### src/rtl/frame_buffer_scheduler_if.sv
// Bundle of every non-clock signal of frame_buffer_scheduler.
// Ports: camera capture (capture_req, cam_*), status (capturing, frame_ready),
// two read requesters (rd_*), and the single-port RAM bus (mem_*).
interface frame_buffer_scheduler_if #(
  parameter int X_WIDTH    = 9,
  parameter int Y_WIDTH    = 8,
  parameter int ADDR_WIDTH = 17,
  parameter int DATA_WIDTH = 16
);
  logic                  capture_req;
  logic                  cam_vsync;
  logic                  cam_valid;
  logic [DATA_WIDTH-1:0] cam_data;
  logic                  capturing;
  logic                  frame_ready;
  logic [1:0]            rd_req;
  logic [X_WIDTH-1:0]    rd_x0;
  logic [X_WIDTH-1:0]    rd_x1;
  logic [Y_WIDTH-1:0]    rd_y0;
  logic [Y_WIDTH-1:0]    rd_y1;
  logic [1:0]            rd_ack;
  logic [DATA_WIDTH-1:0] rd_data;
  logic [ADDR_WIDTH-1:0] mem_addr;
  logic                  mem_we;
  logic [DATA_WIDTH-1:0] mem_wdata;
  logic [DATA_WIDTH-1:0] mem_rdata;

  // The scheduler side
  modport master (
    input  capture_req, cam_vsync, cam_valid, cam_data,
    input  rd_req, rd_x0, rd_x1, rd_y0, rd_y1, mem_rdata,
    output capturing, frame_ready, rd_ack, rd_data,
    output mem_addr, mem_we, mem_wdata
  );

  // The camera / requester / RAM side
  modport slave (
    output capture_req, cam_vsync, cam_valid, cam_data,
    output rd_req, rd_x0, rd_x1, rd_y0, rd_y1, mem_rdata,
    input  capturing, frame_ready, rd_ack, rd_data,
    input  mem_addr, mem_we, mem_wdata
  );
endinterface

### src/rtl/frame_buffer_scheduler.sv
// Sole owner of the single-port frame buffer RAM: captures one camera frame
// per request and serves two (x,y) read ports in the gaps between writes.
// Ports: clk, rst (async, active-high), bus (frame_buffer_scheduler_if.master).
// Writes are issued combinationally in the cam_valid cycle; reads are granted
// in cycle G (address out) and acknowledged with data in G+1.
module frame_buffer_scheduler #(
  parameter int X_COUNT    = 320,
  parameter int Y_COUNT    = 240,
  parameter int X_WIDTH    = 9,
  parameter int Y_WIDTH    = 8,
  parameter int ADDR_WIDTH = 17,
  parameter int DATA_WIDTH = 16
) (
  input logic                     clk,
  input logic                     rst,
  frame_buffer_scheduler_if.master bus
);
  localparam int                    SIZE = X_COUNT * Y_COUNT;
  localparam logic [ADDR_WIDTH-1:0] LAST = ADDR_WIDTH'(SIZE - 1);

  typedef enum logic [1:0] {IDLE, ARMED, CAPTURE, DONE} state_t;

  state_t                state, state_nxt;
  logic                  vsync_q;
  logic                  vsync_rise;
  logic [ADDR_WIDTH-1:0] widx, widx_nxt, wr_addr;
  logic                  wr;
  logic [ADDR_WIDTH-1:0] addr_q;
  logic [DATA_WIDTH-1:0] wdata_q;
  logic [1:0]            ack_q;
  logic                  oob_q;
  logic                  favour1;
  logic [1:0]            elig, grant;
  logic [X_WIDTH-1:0]    gx;
  logic [Y_WIDTH-1:0]    gy;
  logic                  in_range;
  logic [ADDR_WIDTH-1:0] rd_addr;
  logic [ADDR_WIDTH-1:0] mem_addr_c;
  logic [DATA_WIDTH-1:0] mem_wdata_c;

  assign vsync_rise = bus.cam_vsync & ~vsync_q;

  always_ff @(posedge clk or posedge rst) begin
    if (rst) state <= IDLE;
    else     state <= state_nxt;
  end

  // Next state, write index and the write strobe
  always_comb begin
    state_nxt = state;
    widx_nxt  = widx;
    wr_addr   = widx;
    wr        = 1'b0;
    case (state)
      IDLE:    if (bus.capture_req) state_nxt = ARMED;
      ARMED:   if (vsync_rise) begin
                 state_nxt = CAPTURE;
                 widx_nxt  = '0;
               end
      CAPTURE: begin
        // A vsync edge mid-frame resynchronises; a pixel in the same cycle
        // lands at address 0.
        if (vsync_rise) begin
          wr_addr  = '0;
          widx_nxt = '0;
        end
        if (bus.cam_valid) begin
          wr = 1'b1;
          if (wr_addr == LAST) begin
            state_nxt = DONE;
            widx_nxt  = '0;
          end else begin
            widx_nxt = wr_addr + ADDR_WIDTH'(1);
          end
        end
      end
      DONE:    if (bus.capture_req) state_nxt = ARMED;
      default: state_nxt = IDLE;
    endcase
  end

  // Read arbitration: writes always win; a port whose ack is pending is masked.
  always_comb begin
    elig  = bus.rd_req & ~ack_q;
    grant = 2'b00;
    if (!rst && !wr) begin
      if (elig == 2'b11) grant = favour1 ? 2'b10 : 2'b01;
      else               grant = elig;
    end
    gx       = grant[1] ? bus.rd_x1 : bus.rd_x0;
    gy       = grant[1] ? bus.rd_y1 : bus.rd_y0;
    in_range = (int'(gx) < X_COUNT) && (int'(gy) < Y_COUNT);
    rd_addr  = ADDR_WIDTH'(gy) * ADDR_WIDTH'(X_COUNT) + ADDR_WIDTH'(gx);
  end

  // RAM bus: address and write data hold their last driven value when idle.
  always_comb begin
    mem_addr_c  = addr_q;
    mem_wdata_c = wdata_q;
    if (wr) begin
      mem_addr_c  = wr_addr;
      mem_wdata_c = bus.cam_data;
    end else if ((|grant) && in_range) begin
      mem_addr_c = rd_addr;
    end
  end

  always_ff @(posedge clk or posedge rst) begin
    if (rst) begin
      vsync_q <= 1'b0;
      widx    <= '0;
      addr_q  <= '0;
      wdata_q <= '0;
      ack_q   <= 2'b00;
      oob_q   <= 1'b0;
      favour1 <= 1'b0;
    end else begin
      vsync_q <= bus.cam_vsync;
      widx    <= widx_nxt;
      addr_q  <= mem_addr_c;
      wdata_q <= mem_wdata_c;
      ack_q   <= grant;
      oob_q   <= (|grant) && !in_range;
      // The tie pointer only moves when a tie is actually resolved, so the
      // loser of one tie is guaranteed to win the next one.
      if (elig == 2'b11 && (|grant)) favour1 <= grant[0];
    end
  end

  assign bus.mem_addr    = mem_addr_c;
  assign bus.mem_wdata   = mem_wdata_c;
  assign bus.mem_we      = wr;
  assign bus.rd_ack      = ack_q;
  assign bus.rd_data     = ((|ack_q) && !oob_q) ? bus.mem_rdata : '0;
  assign bus.capturing   = (state == ARMED) || (state == CAPTURE);
  // Drops in the very cycle a new capture is requested.
  assign bus.frame_ready = (state == DONE) && !bus.capture_req;
endmodule

### src/flat_wrapper.sv
// flat-port wrapper written by rule: the top's interface ports become plain ports
module frame_buffer_scheduler_flat 
#(
  parameter int X_COUNT    = 320,
  parameter int Y_COUNT    = 240,
  parameter int X_WIDTH    = 9,
  parameter int Y_WIDTH    = 8,
  parameter int ADDR_WIDTH = 17,
  parameter int DATA_WIDTH = 16
)
  (clk, rst, bus_capture_req, bus_cam_vsync, bus_cam_valid, bus_cam_data, bus_rd_req, bus_rd_x0, bus_rd_x1, bus_rd_y0, bus_rd_y1, bus_mem_rdata, bus_capturing, bus_frame_ready, bus_rd_ack, bus_rd_data, bus_mem_addr, bus_mem_we, bus_mem_wdata);
  frame_buffer_scheduler_if #(.X_WIDTH(X_WIDTH), .Y_WIDTH(Y_WIDTH), .ADDR_WIDTH(ADDR_WIDTH), .DATA_WIDTH(DATA_WIDTH)) bus_i ();
  input logic clk;
  input logic rst;
  input wire logic [$bits(bus_i.capture_req)-1:0] bus_capture_req;
  input wire logic [$bits(bus_i.cam_vsync)-1:0] bus_cam_vsync;
  input wire logic [$bits(bus_i.cam_valid)-1:0] bus_cam_valid;
  input wire logic [$bits(bus_i.cam_data)-1:0] bus_cam_data;
  input wire logic [$bits(bus_i.rd_req)-1:0] bus_rd_req;
  input wire logic [$bits(bus_i.rd_x0)-1:0] bus_rd_x0;
  input wire logic [$bits(bus_i.rd_x1)-1:0] bus_rd_x1;
  input wire logic [$bits(bus_i.rd_y0)-1:0] bus_rd_y0;
  input wire logic [$bits(bus_i.rd_y1)-1:0] bus_rd_y1;
  input wire logic [$bits(bus_i.mem_rdata)-1:0] bus_mem_rdata;
  output wire logic [$bits(bus_i.capturing)-1:0] bus_capturing;
  output wire logic [$bits(bus_i.frame_ready)-1:0] bus_frame_ready;
  output wire logic [$bits(bus_i.rd_ack)-1:0] bus_rd_ack;
  output wire logic [$bits(bus_i.rd_data)-1:0] bus_rd_data;
  output wire logic [$bits(bus_i.mem_addr)-1:0] bus_mem_addr;
  output wire logic [$bits(bus_i.mem_we)-1:0] bus_mem_we;
  output wire logic [$bits(bus_i.mem_wdata)-1:0] bus_mem_wdata;
  assign bus_i.capture_req = bus_capture_req;
  assign bus_i.cam_vsync = bus_cam_vsync;
  assign bus_i.cam_valid = bus_cam_valid;
  assign bus_i.cam_data = bus_cam_data;
  assign bus_i.rd_req = bus_rd_req;
  assign bus_i.rd_x0 = bus_rd_x0;
  assign bus_i.rd_x1 = bus_rd_x1;
  assign bus_i.rd_y0 = bus_rd_y0;
  assign bus_i.rd_y1 = bus_rd_y1;
  assign bus_i.mem_rdata = bus_mem_rdata;
  assign bus_capturing = bus_i.capturing;
  assign bus_frame_ready = bus_i.frame_ready;
  assign bus_rd_ack = bus_i.rd_ack;
  assign bus_rd_data = bus_i.rd_data;
  assign bus_mem_addr = bus_i.mem_addr;
  assign bus_mem_we = bus_i.mem_we;
  assign bus_mem_wdata = bus_i.mem_wdata;
  frame_buffer_scheduler #(.X_COUNT(X_COUNT), .Y_COUNT(Y_COUNT), .X_WIDTH(X_WIDTH), .Y_WIDTH(Y_WIDTH), .ADDR_WIDTH(ADDR_WIDTH), .DATA_WIDTH(DATA_WIDTH)) u_core (.clk(clk), .rst(rst), .bus(bus_i));
endmodule
### config.mk
export PLATFORM = asap7
export DESIGN_NAME = frame_buffer_scheduler_flat
export DESIGN_NICKNAME = d
export VERILOG_FILES = /design/src/rtl/frame_buffer_scheduler_if.sv /design/src/rtl/frame_buffer_scheduler.sv /design/src/flat_wrapper.sv
export SDC_FILE = /design/constraint.sdc
export NUM_CORES = 1
export LEC_CHECK = 0
export ABC_AREA = 0
export BUFFER_PORTS_ARGS = -buffer_cell BUFx3_ASAP7_75t_R
export CORE_MARGIN = 1
export CORE_UTILIZATION = 54
export CORNER = BC
export DETAILED_ROUTE_END_ITERATION = 12
export PLACE_DENSITY = 0.82
export SETUP_SLACK_MARGIN = 30.0
export SLEW_MARGIN = 10
export SYNTH_ARGS = -nofsm -noshare
export SYNTH_HDL_FRONTEND = slang
export SYNTH_SLANG_ARGS = --single-unit
### constraint.sdc
# times in ps, capacitances in fF
create_clock -name clk -period 880 [get_ports clk]
set_clock_uncertainty 10 [all_clocks]
set_input_delay 176 -clock clk [delete_from_list [all_inputs] [get_ports clk]]
set_output_delay 176 -clock clk [all_outputs]
set_load 5 [all_outputs]
# After elaboration in Yosys (flattened, before gate mapping)
# Cells that the tools add are included.
# Widths: inputs -> output; s select.
# op_classes
mux,22
bitwise,4
n_reduce_logical,19
addsub,2
n_lt_le_gt_ge,2
eq_ne,9
n_mul,1
# op_table
operator,n
$mux 17,7
$pmux 17 s2,1
$mux 16,2
$add 17x1->17 const B,1
$add 17x9->17,1
$eq 17x17->1 const B,1
$mux 2,7
$mul 8x3->11 const B,1
$lt 9x9->1 const B,1
$mux 9,1
$lt 8x8->1 const B,1
$mux 8,1
$logic_and 1x1->1,7
$eq 2x2->1 const B,3
$ne 2x1->1 const B,3
$pmux 2 s3,1
$reduce_or 2->1,3
$logic_not 1->1,5
$reduce_and 4->1,1
$and 2x2->2,1
$eq 2x1->1 const B,1
$logic_not 2->1,1
$mux 1,2
$ne 2x2->1 const B,1
5 further kinds,5
# word_totals
ff_bits,57
elab_cells,67
output_inout_bits,54

# Logic depth before layout (Yosys ltp)
# Gate-level depths: netlist of the first run.
# logic_depth
depth_word,11
mapped_depth,19
ltp_nobuf,18

# Worst setup path after synthesis of the first run
# No wires, ideal clock.
# synth_timing
path_type,input port to output port
start,input rst
end,output bus_mem_addr[15]
stages,19
required_time_ps,694.0
setup_slack_ps,54.9
arrival_ps,639.1
path_buffers,2
path_cell_list,INVx2 -> OA31x2 -> NAND2x2 -> BUFx2 -> BUFx2 -> AOI21x1 -> AO21x1 -> FAx1 -> INVx1 -> FAx1 -> INVx1 -> OR4x1 -> NAND2x1 -> XNOR2x2 -> AND3x1 -> FAx1 -> AND2x2 -> AO21x1 -> OAI22x1
# synth_via
elab_chain_cells,9
word_cells_on_any_way,14
cone_classes,add/sub: 1; mul: 1; order compare: 2; mux: 5; reduce/logical: 5
# synth_rtl
element,line,text
from (decl),flat_wrapper.sv:14,input logic rst;
$logic_not 1->1 (no line) *,n/a,
$logic_and 1x1->1 *,frame_buffer_scheduler.sv:86,if (!rst && !wr) begin
$mux 2 *,frame_buffer_scheduler.sv:86,
"parallel branches: the longest is 4 deep, another holds $add 17x9->17",n/a,
$mux 17 *,frame_buffer_scheduler.sv:103,end else if ((|grant) && in_range) begin
$mux 17 *,frame_buffer_scheduler.sv:100,if (wr) begin
to (decl),flat_wrapper.sv:29,output wire logic [$bits(bus_i.mem_addr)-1:0] bus_mem_addr;
# Mark *: on every way between the ends.

# Final worst setup path of the first run
# layout_timing
start,input bus_rd_req[0]
end,output bus_mem_addr[15]
# layout_via
elab_chain_cells,10
word_cells_on_any_way,15
cone_classes,add/sub: 1; mul: 1; order compare: 2; eq/ne: 1; mux: 6; bitwise: 1; reduce/logical: 3
# layout_rtl
element,line,text
from (decl),flat_wrapper.sv:19,input wire logic [$bits(bus_i.rd_req)-1:0] bus_rd_req;
$and 2x2->2 *,frame_buffer_scheduler.sv:84,elig = bus.rd_req & ~ack_q;
$eq 2x2->1 *,frame_buffer_scheduler.sv:87,if (elig == 2'b11) grant = favour1 ? 2'b10 : 2'b01;
$mux 2 *,frame_buffer_scheduler.sv:87,
$mux 2 *,frame_buffer_scheduler.sv:86,
via u_core.grant[1],frame_buffer_scheduler.sv:33,"logic [1:0] elig, grant;"
"parallel branches: the longest is 4 deep, another holds $add 17x9->17",n/a,
$mux 17 *,frame_buffer_scheduler.sv:103,
$mux 17 *,frame_buffer_scheduler.sv:100,
# Mark *: on every way through the listed nets, which the timed path passes.

==> run metrics, run 1 <==
status completed; RSZ-0062 raised after global routing no; #FFs+latches synth 57; Synth Warn # 1; First-pass DRT Iterations 3; final-report max-slew violation count 0; worst-skew pair later-pin latency 44 ps; relative max-transition margin around 45%; clk sinks 57; Die ar. approximately 160 um^2; Ports around 130; drc violations 0; Critical Path Start bus_rd_req[0]; die extent in y between 10 and 15 um; final wirelength about 1400 um; largest net degree at the start of global routing between 50 and 60; R2R Path End u_core.addr_q[15]$_DFF_PP0_; core area 108.0 um^2; worst reg2reg setup slack about 380 ps; GP Congestion 0.5821; vias per cell 6.971; CP Capture Type primary output; PwrDens between 7000 and 8000 mW/mm^2; Leak around 41 nW; Min-Delay Path Class reg2reg; Initial Utilization about 56%; total power between 500 and 600 uW; maximum VDD drop ~4800 uV; initial DRC count 72; biggest area consumer among synthesized cells DFFASRHQNx1; final critical-path share of the clock period 92.00%; Area contributors post-synth DFFASRHQNx1, AO21x1, XNOR2x2; H-tree depth 3; detail-routed net length per standard cell between 1.5 and 2 um; Least-Margin Pin Slew ~180 ps; Vias 4789; Crit Path Category in2out; R2R cell count 17; sequential share of the synthesized area ~36%; MaxCap Viol Count 0; DIE WIDTH about 13 um; ant diodes 0; total grt overflow 0; reg-to-reg critical path startpoint u_core.state[1]$_DFFE_PP0P_; first-pass GRT wire length 2195 um; Tot GR Track Use between 10% and 20%; Post-DRT Antenna Nets 0; hold path startpoint u_core.widx[10]$_DFFE_PP0P_; Post-DP HPWL 1075 um; Mapped Area roughly 60 um^2; CTS tree built; Critical Path AT between 600 and 700 ps; clock tree buffer depth 2; vias in the first global route approximately 4500; Critical Path Sink bus_mem_addr[15]; Final setup violation count 0; crit path max fanout 23; Synth Flop Type DFFASRHQNx1; Resized Gates After CTS 0; Area Overhead vs Synth 25.78%; final net count 684; cts bufs inserted 9; post-CTS setup buffer count 0; clock transition at the registers of the reported paths 21 ps; port bufs 126; WP data required around 700 ps; Avg Inst Size Synth 0.1393 um^2; type of origin of the critical path input port; final hold vios 0; crit path time final approximately 810 ps; top cell type's share of synthesized area a little over a third; worst hold stages 1; Synth cell types 40; Hold Buf Count CTS 0; fmax ~1.2 GHz; row count 38; ys async rst share 100.0%; Post-Syn Instances between 400 and 500; layout cell share with drive strength beyond 1 41.08%; setup TNS 0 ps; Clock Root Buffer BUFx2
[per-layer routing]
layer,global-route usage [%],wire (um)
M6,0,0
M2,24.64,504
M3,20.60,647
M4,2.761,145
M5,3.613,68
M7,0,0
[metrics by stage]
stage | instance area (um^2) | utilization, % | instances | setup slack [ps] | hold slack (ps)
5_1_grt | 75.70 | 70.07 | 687 | 50.36 | 33.39
3_5_place_dp | 74.07 | 68.56 | 671 | 71.46 | 31.53
2_1_floorplan | 62.64 | - | 488 | 54.92 | 29.80
6_report | 75.70 | 70.07 | 687 | 70.39 | 31.69
3_3_place_gp | 74.07 | 68.56 | 671 | 80.01 | 31.02
4_1_cts | 75.70 | 70.07 | 687 | 70.65 | 31.66
[power breakdown]
part,switching [mW],internal [mW]
clock,0.0353,0.0398
combinational,0.193,0.156
sequential,0.0214,0.134
total,0.249,0.331
[worst min path at each step]
stage                                             end  slack, ps
after floorplan           u_core.widx[10]$_DFFE_PP0P_         30
after global placement    u_core.widx[10]$_DFFE_PP0P_         31
after detailed placement  u_core.widx[10]$_DFFE_PP0P_         32
after CTS                 u_core.widx[10]$_DFFE_PP0P_         32
after global routing      u_core.widx[10]$_DFFE_PP0P_         33
final                     u_core.widx[10]$_DFFE_PP0P_         32
[cells by family (layout without fill, tap and decap cells)]
family / Yosys count / in the layout / share of synthesized area, %
adder cells (fa/ha/maj): 5 / 5 / 1.696
buffers and inverters: 52 / 175 / 5.717
AND/OR/NAND/NOR: 159 / 159 / 24.37
other: 1 / 57 / 0.07267
AO/OA/AOI/OAI: 126 / 126 / 23.72
flip-flops: 57 / 57 / 35.90
XOR/XNOR: 32 / 32 / 8.527
[cells in the mapped netlist (all sizes together), types with 2 or more instances]
| library cell | number |
|---|---|
| AO22 | 2 |
| AO32 | 3 |
| INV | 31 |
| OR2 | 6 |
| XNOR2 | 25 |
| FA | 5 |
| OR4 | 11 |
| XOR2 | 7 |
| AND4 | 4 |
| AND2 | 32 |
| BUF | 21 |
| NAND2 | 29 |
| DFFASRHQN | 57 |
| AOI211 | 6 |
| NOR3 | 3 |
| AO21 | 53 |
| NOR2 | 36 |
| OA21 | 7 |
| OAI22 | 14 |
| AO221 | 2 |
| OA211 | 18 |
| OR3 | 23 |
| OR5 | 3 |
| AND3 | 12 |
| OAI21 | 10 |
| AOI21 | 8 |
[state kept, by name (all words and copies together) (netlist names)]
| signal | flops |
|---|---|
| u_core.widx | 17 |
| u_core.state | 2 |
| u_core.oob_q | 1 |
| u_core.bus.rd_ack | 2 |
| u_core.wdata_q | 16 |
| u_core.addr_q | 17 |
| u_core.favour1 | 1 |
| u_core.vsync_q | 1 |
[cell type report]
type	count	area (um^2)
clock inverter	1	0.07290
timing repair buffer	128	11.20
multi-input combinational	322	35.09
sequential	57	21.61
clock buffer	15	1.560
fill	577	32.34
inverter	31	1.458
tie	57	2.493
tap	76	2.216
[critical path: stages]
cell     delay, ps
BUFx3           10
AND2x4          14
AOI21x1         42
NAND2x2         48
INVx2           30
NAND2x1          9
AO21x1          20
FAx1            27
INVx1           19
FAx1            32
INVx1           10
OR4x1           25
NAND2x1         12
XNOR2x2         24
AND3x1          21
FAx1            29
AND2x2          19
AO21x1          17
OAI22x1         13
BUFx3           23
[layout by cell type, fill, tap and decap left out, types with 8 or more instances in the layout]
cell	count
AND2x2	31
OA211x2	18
AO21x1	50
AND3x1	11
OR4x1	11
AOI21x1	8
XNOR2x2	25
BUFx2	11
OAI22x1	14
TIEHIx1	57
DFFASRHQNx1	57
NOR2x1	36
OR3x1	23
OAI21x1	10
INVx1	27
BUFx3	128
NAND2x1	28
Power figures use the tool's default switching activity.
==> inputs of run 2 (changes only) <==
--- a/config.mk
+++ b/config.mk
@@ -7,11 +7,13 @@
 export LEC_CHECK = 0
 export ABC_AREA = 0
 export BUFFER_PORTS_ARGS = -buffer_cell BUFx3_ASAP7_75t_R
+export CELL_PAD_IN_SITES_DETAIL_PLACEMENT = 1
+export CELL_PAD_IN_SITES_GLOBAL_PLACEMENT = 2
 export CORE_MARGIN = 1
-export CORE_UTILIZATION = 54
+export CORE_UTILIZATION = 35
 export CORNER = BC
 export DETAILED_ROUTE_END_ITERATION = 12
-export PLACE_DENSITY = 0.82
+export PLACE_DENSITY_LB_ADDON = 0.1
 export SETUP_SLACK_MARGIN = 30.0
 export SLEW_MARGIN = 10
 export SYNTH_ARGS = -nofsm -noshare
==> run 2 against run 1 <==
Compared with the run above:
- maximum frequency about the same
- sequential share of layout area fell by 0.39 points
- clock power rose by 27%
- core utilization shrank 25 points
- register-to-register slack lost 2 ps
==> run metrics, run 2 (synthesis gave the netlist of run 1 again) <==
GP Congestion 0.5563 (-4.4%); worst hold stages 1 (unchanged); initial DRC count 115 (+60%); top flop regs u_core.addr_q: 17 flops, u_core.widx: 17 flops, u_core.wdata_q: 16 flops; commonest non-fill, non-tap cell in the layout BUFx3; Placed Cells incl. Taps 691 (+3.0%); worst-skew pair later-pin latency 46 ps (about the same); switching portion of total power 42.28% (-0.71 points); vias in the first global route 4702 (+3.5%); final-report max-slew violation count 0 (unchanged); Leak 41.83 nW (+1.3%); commonest cells after routing, fill and taps aside BUFx3, DFFASRHQNx1, TIEHIx1; crit path time final 809.6 ps (-0.01590 ps); relative max-transition margin 53.59% (+8.9 points); Crit Path Category in2out; vias per cell 6.714 (-3.7%); RSZ-0062 raised after global routing no; post-CTS setup buffer count 0 (unchanged); setup TNS 0 ps (unchanged); clk sinks 57 (unchanged); Hold Buf Count CTS 0 (unchanged); clock transition at the registers of the reported paths 15 ps (-6 ps); final net count 684 (unchanged); core area 169.4 um^2 (+57%); CTS tree built; Ports 127 (unchanged); type of origin of the critical path input port; Clock Power Share 15.8% (+2.9 points); status completed; Critical Path AT 624 ps (about the same); largest net degree at the start of global routing 58 (unchanged); first-pass GRT wire length 2434 um (+11%); Die ar. 228.4 um^2 (+45%); Least-Margin Pin Slew 148.5 ps (-28.54 ps); Post-DP HPWL 1205 um (+12%); CP Capture Type primary output; clock tree buffer depth 2 (unchanged); Post-DRT Antenna Nets 0 (unchanged); Clock Root Buffer BUFx4; Resized Gates After CTS 0 (unchanged); PwrDens 7846 mW/mm^2 (+2.4%); total grt overflow 0 (unchanged); logic gate share of total power 58.4% (-1.8 points); fill cell count 1132 (+96%); detail-routed net length per standard cell 2.184 um (+9.8%); Initial Utilization 35.54% (-20 points); fin cells 707 (+2.9%); First-pass DRT Iterations 3 (unchanged); total power 602.2 uW (+3.8%); row count 48 (+26%); Flop pwr share 25.9% (-1.0 points); MaxCap Viol Count 0 (unchanged); die extent in y 15.11 um (+20%); H-tree depth 3 (unchanged); Area Overhead vs Synth 27.52%; port bufs 126 (unchanged); fmax 1.235 GHz (about the same); drc violations 0 (unchanged); final wirelength 1544 um (+13%); Min-Delay Path Class reg2reg; internal power 347.5 uW (+5.1%); R2R cell count 17 (unchanged); Net Switching 254.6 uW (+2.1%); cts bufs inserted 9 (unchanged); maximum VDD drop 1366 uV (-71%); Tot GR Track Use 8.311% (-2.2 points); final hold vios 0 (unchanged); WP data required 694 ps (about the same); crit path max fanout 23 (unchanged); layout cell share with drive strength beyond 1 41.08% (unchanged); ant diodes 0 (unchanged); Vias 4747 (-0.88%); final critical-path share of the clock period 92.00% (about the same); Final setup violation count 0 (unchanged); DIE WIDTH 15.11 um (+20%)
-- run 2: path summary, 6_finish.rpt --
check                                            start  slack (ps)                              to
min in group asynchronous                          rst         152     u_core.state[0]$_DFFE_PP0P_
hold reg to reg            u_core.widx[10]$_DFFE_PP0P_          32     u_core.widx[10]$_DFFE_PP0P_
hold / removal             u_core.widx[10]$_DFFE_PP0P_          32     u_core.widx[10]$_DFFE_PP0P_
max in group asynchronous                          rst         667  u_core.bus.rd_ack[1]$_DFF_PP0_
setup reg to reg           u_core.state[1]$_DFFE_PP0P_         374     u_core.addr_q[15]$_DFF_PP0_
setup / recovery                         bus_rd_req[0]          70                bus_mem_addr[15]
-- run 2: routing by layer --
metal	vias up	part of all wire (%)	wire (um)	track usage (%)
M2	2644	40	612	18.78
M3	250	48	743	16.54
M7	-	0	0	0
M5	0	4.2	65	2.543
M6	0	0	0	0
M4	70	7.9	122	2.633
M1	1783	-	-	-
-- run 2: power by group through the flow --
| stage | sequential, mW | clock, mW | combinational, mW |
|---|---|---|---|
| 2_1_floorplan | 0.154 | 0 | 0.265 |
| 3_3_place_gp | 0.158 | 0 | 0.351 |
| 3_5_place_dp | 0.158 | 0 | 0.353 |
| 4_1_cts | 0.156 | 0.0961 | 0.355 |
| 5_1_grt | 0.158 | 0.0995 | 0.366 |
| 6_report | 0.156 | 0.0950 | 0.351 |
-- run 2: worst max-delay path, cell delays in order --
cell and delay, ps:
BUFx3 10, AND2x4 14, AOI21x1 42, NAND2x2 48
INVx2 30, NAND2x1 9, AO21x1 20, FAx1 25
INVx1 18, FAx1 31, INVx1 10, OR4x1 25
NAND2x1 11, XNOR2x2 23, AND3x1 21, FAx1 28
AND2x2 19, AO21x1 18, OAI22x1 13, BUFx3 23
-- run 2: cell type report --
class / instances / area (um^2) / area share, %
multi-input cells: 322 / 35.09 / 45.73
flip-flops and latches: 57 / 21.61 / 28.15
clock inverters: 2 / 0.1895 / 0.2470
inverters: 31 / 1.458 / 1.900
well taps: 96 / 2.799 / 3.647
repair buffers: 128 / 11.20 / 14.59
clock buffers: 14 / 1.910 / 2.489
tie cells: 57 / 2.493 / 3.248
-- run 2: per-stage QoR --
| stage | instance area (um^2) | hold slack [ps] | utilization, % | setup WS, ps |
|---|---|---|---|---|
| CTS | 76.75 | 32.90 | 45.32 | 70.31 |
| floorplan | 62.64 | 29.80 | - | 54.92 |
| finish | 76.75 | 32.35 | 45.32 | 70.41 |
| global placement | 74.65 | 31.95 | 44.08 | 80.24 |
| global route | 76.75 | 34.14 | 45.32 | 50.31 |
| detailed placement | 74.65 | 31.93 | 44.08 | 72.48 |
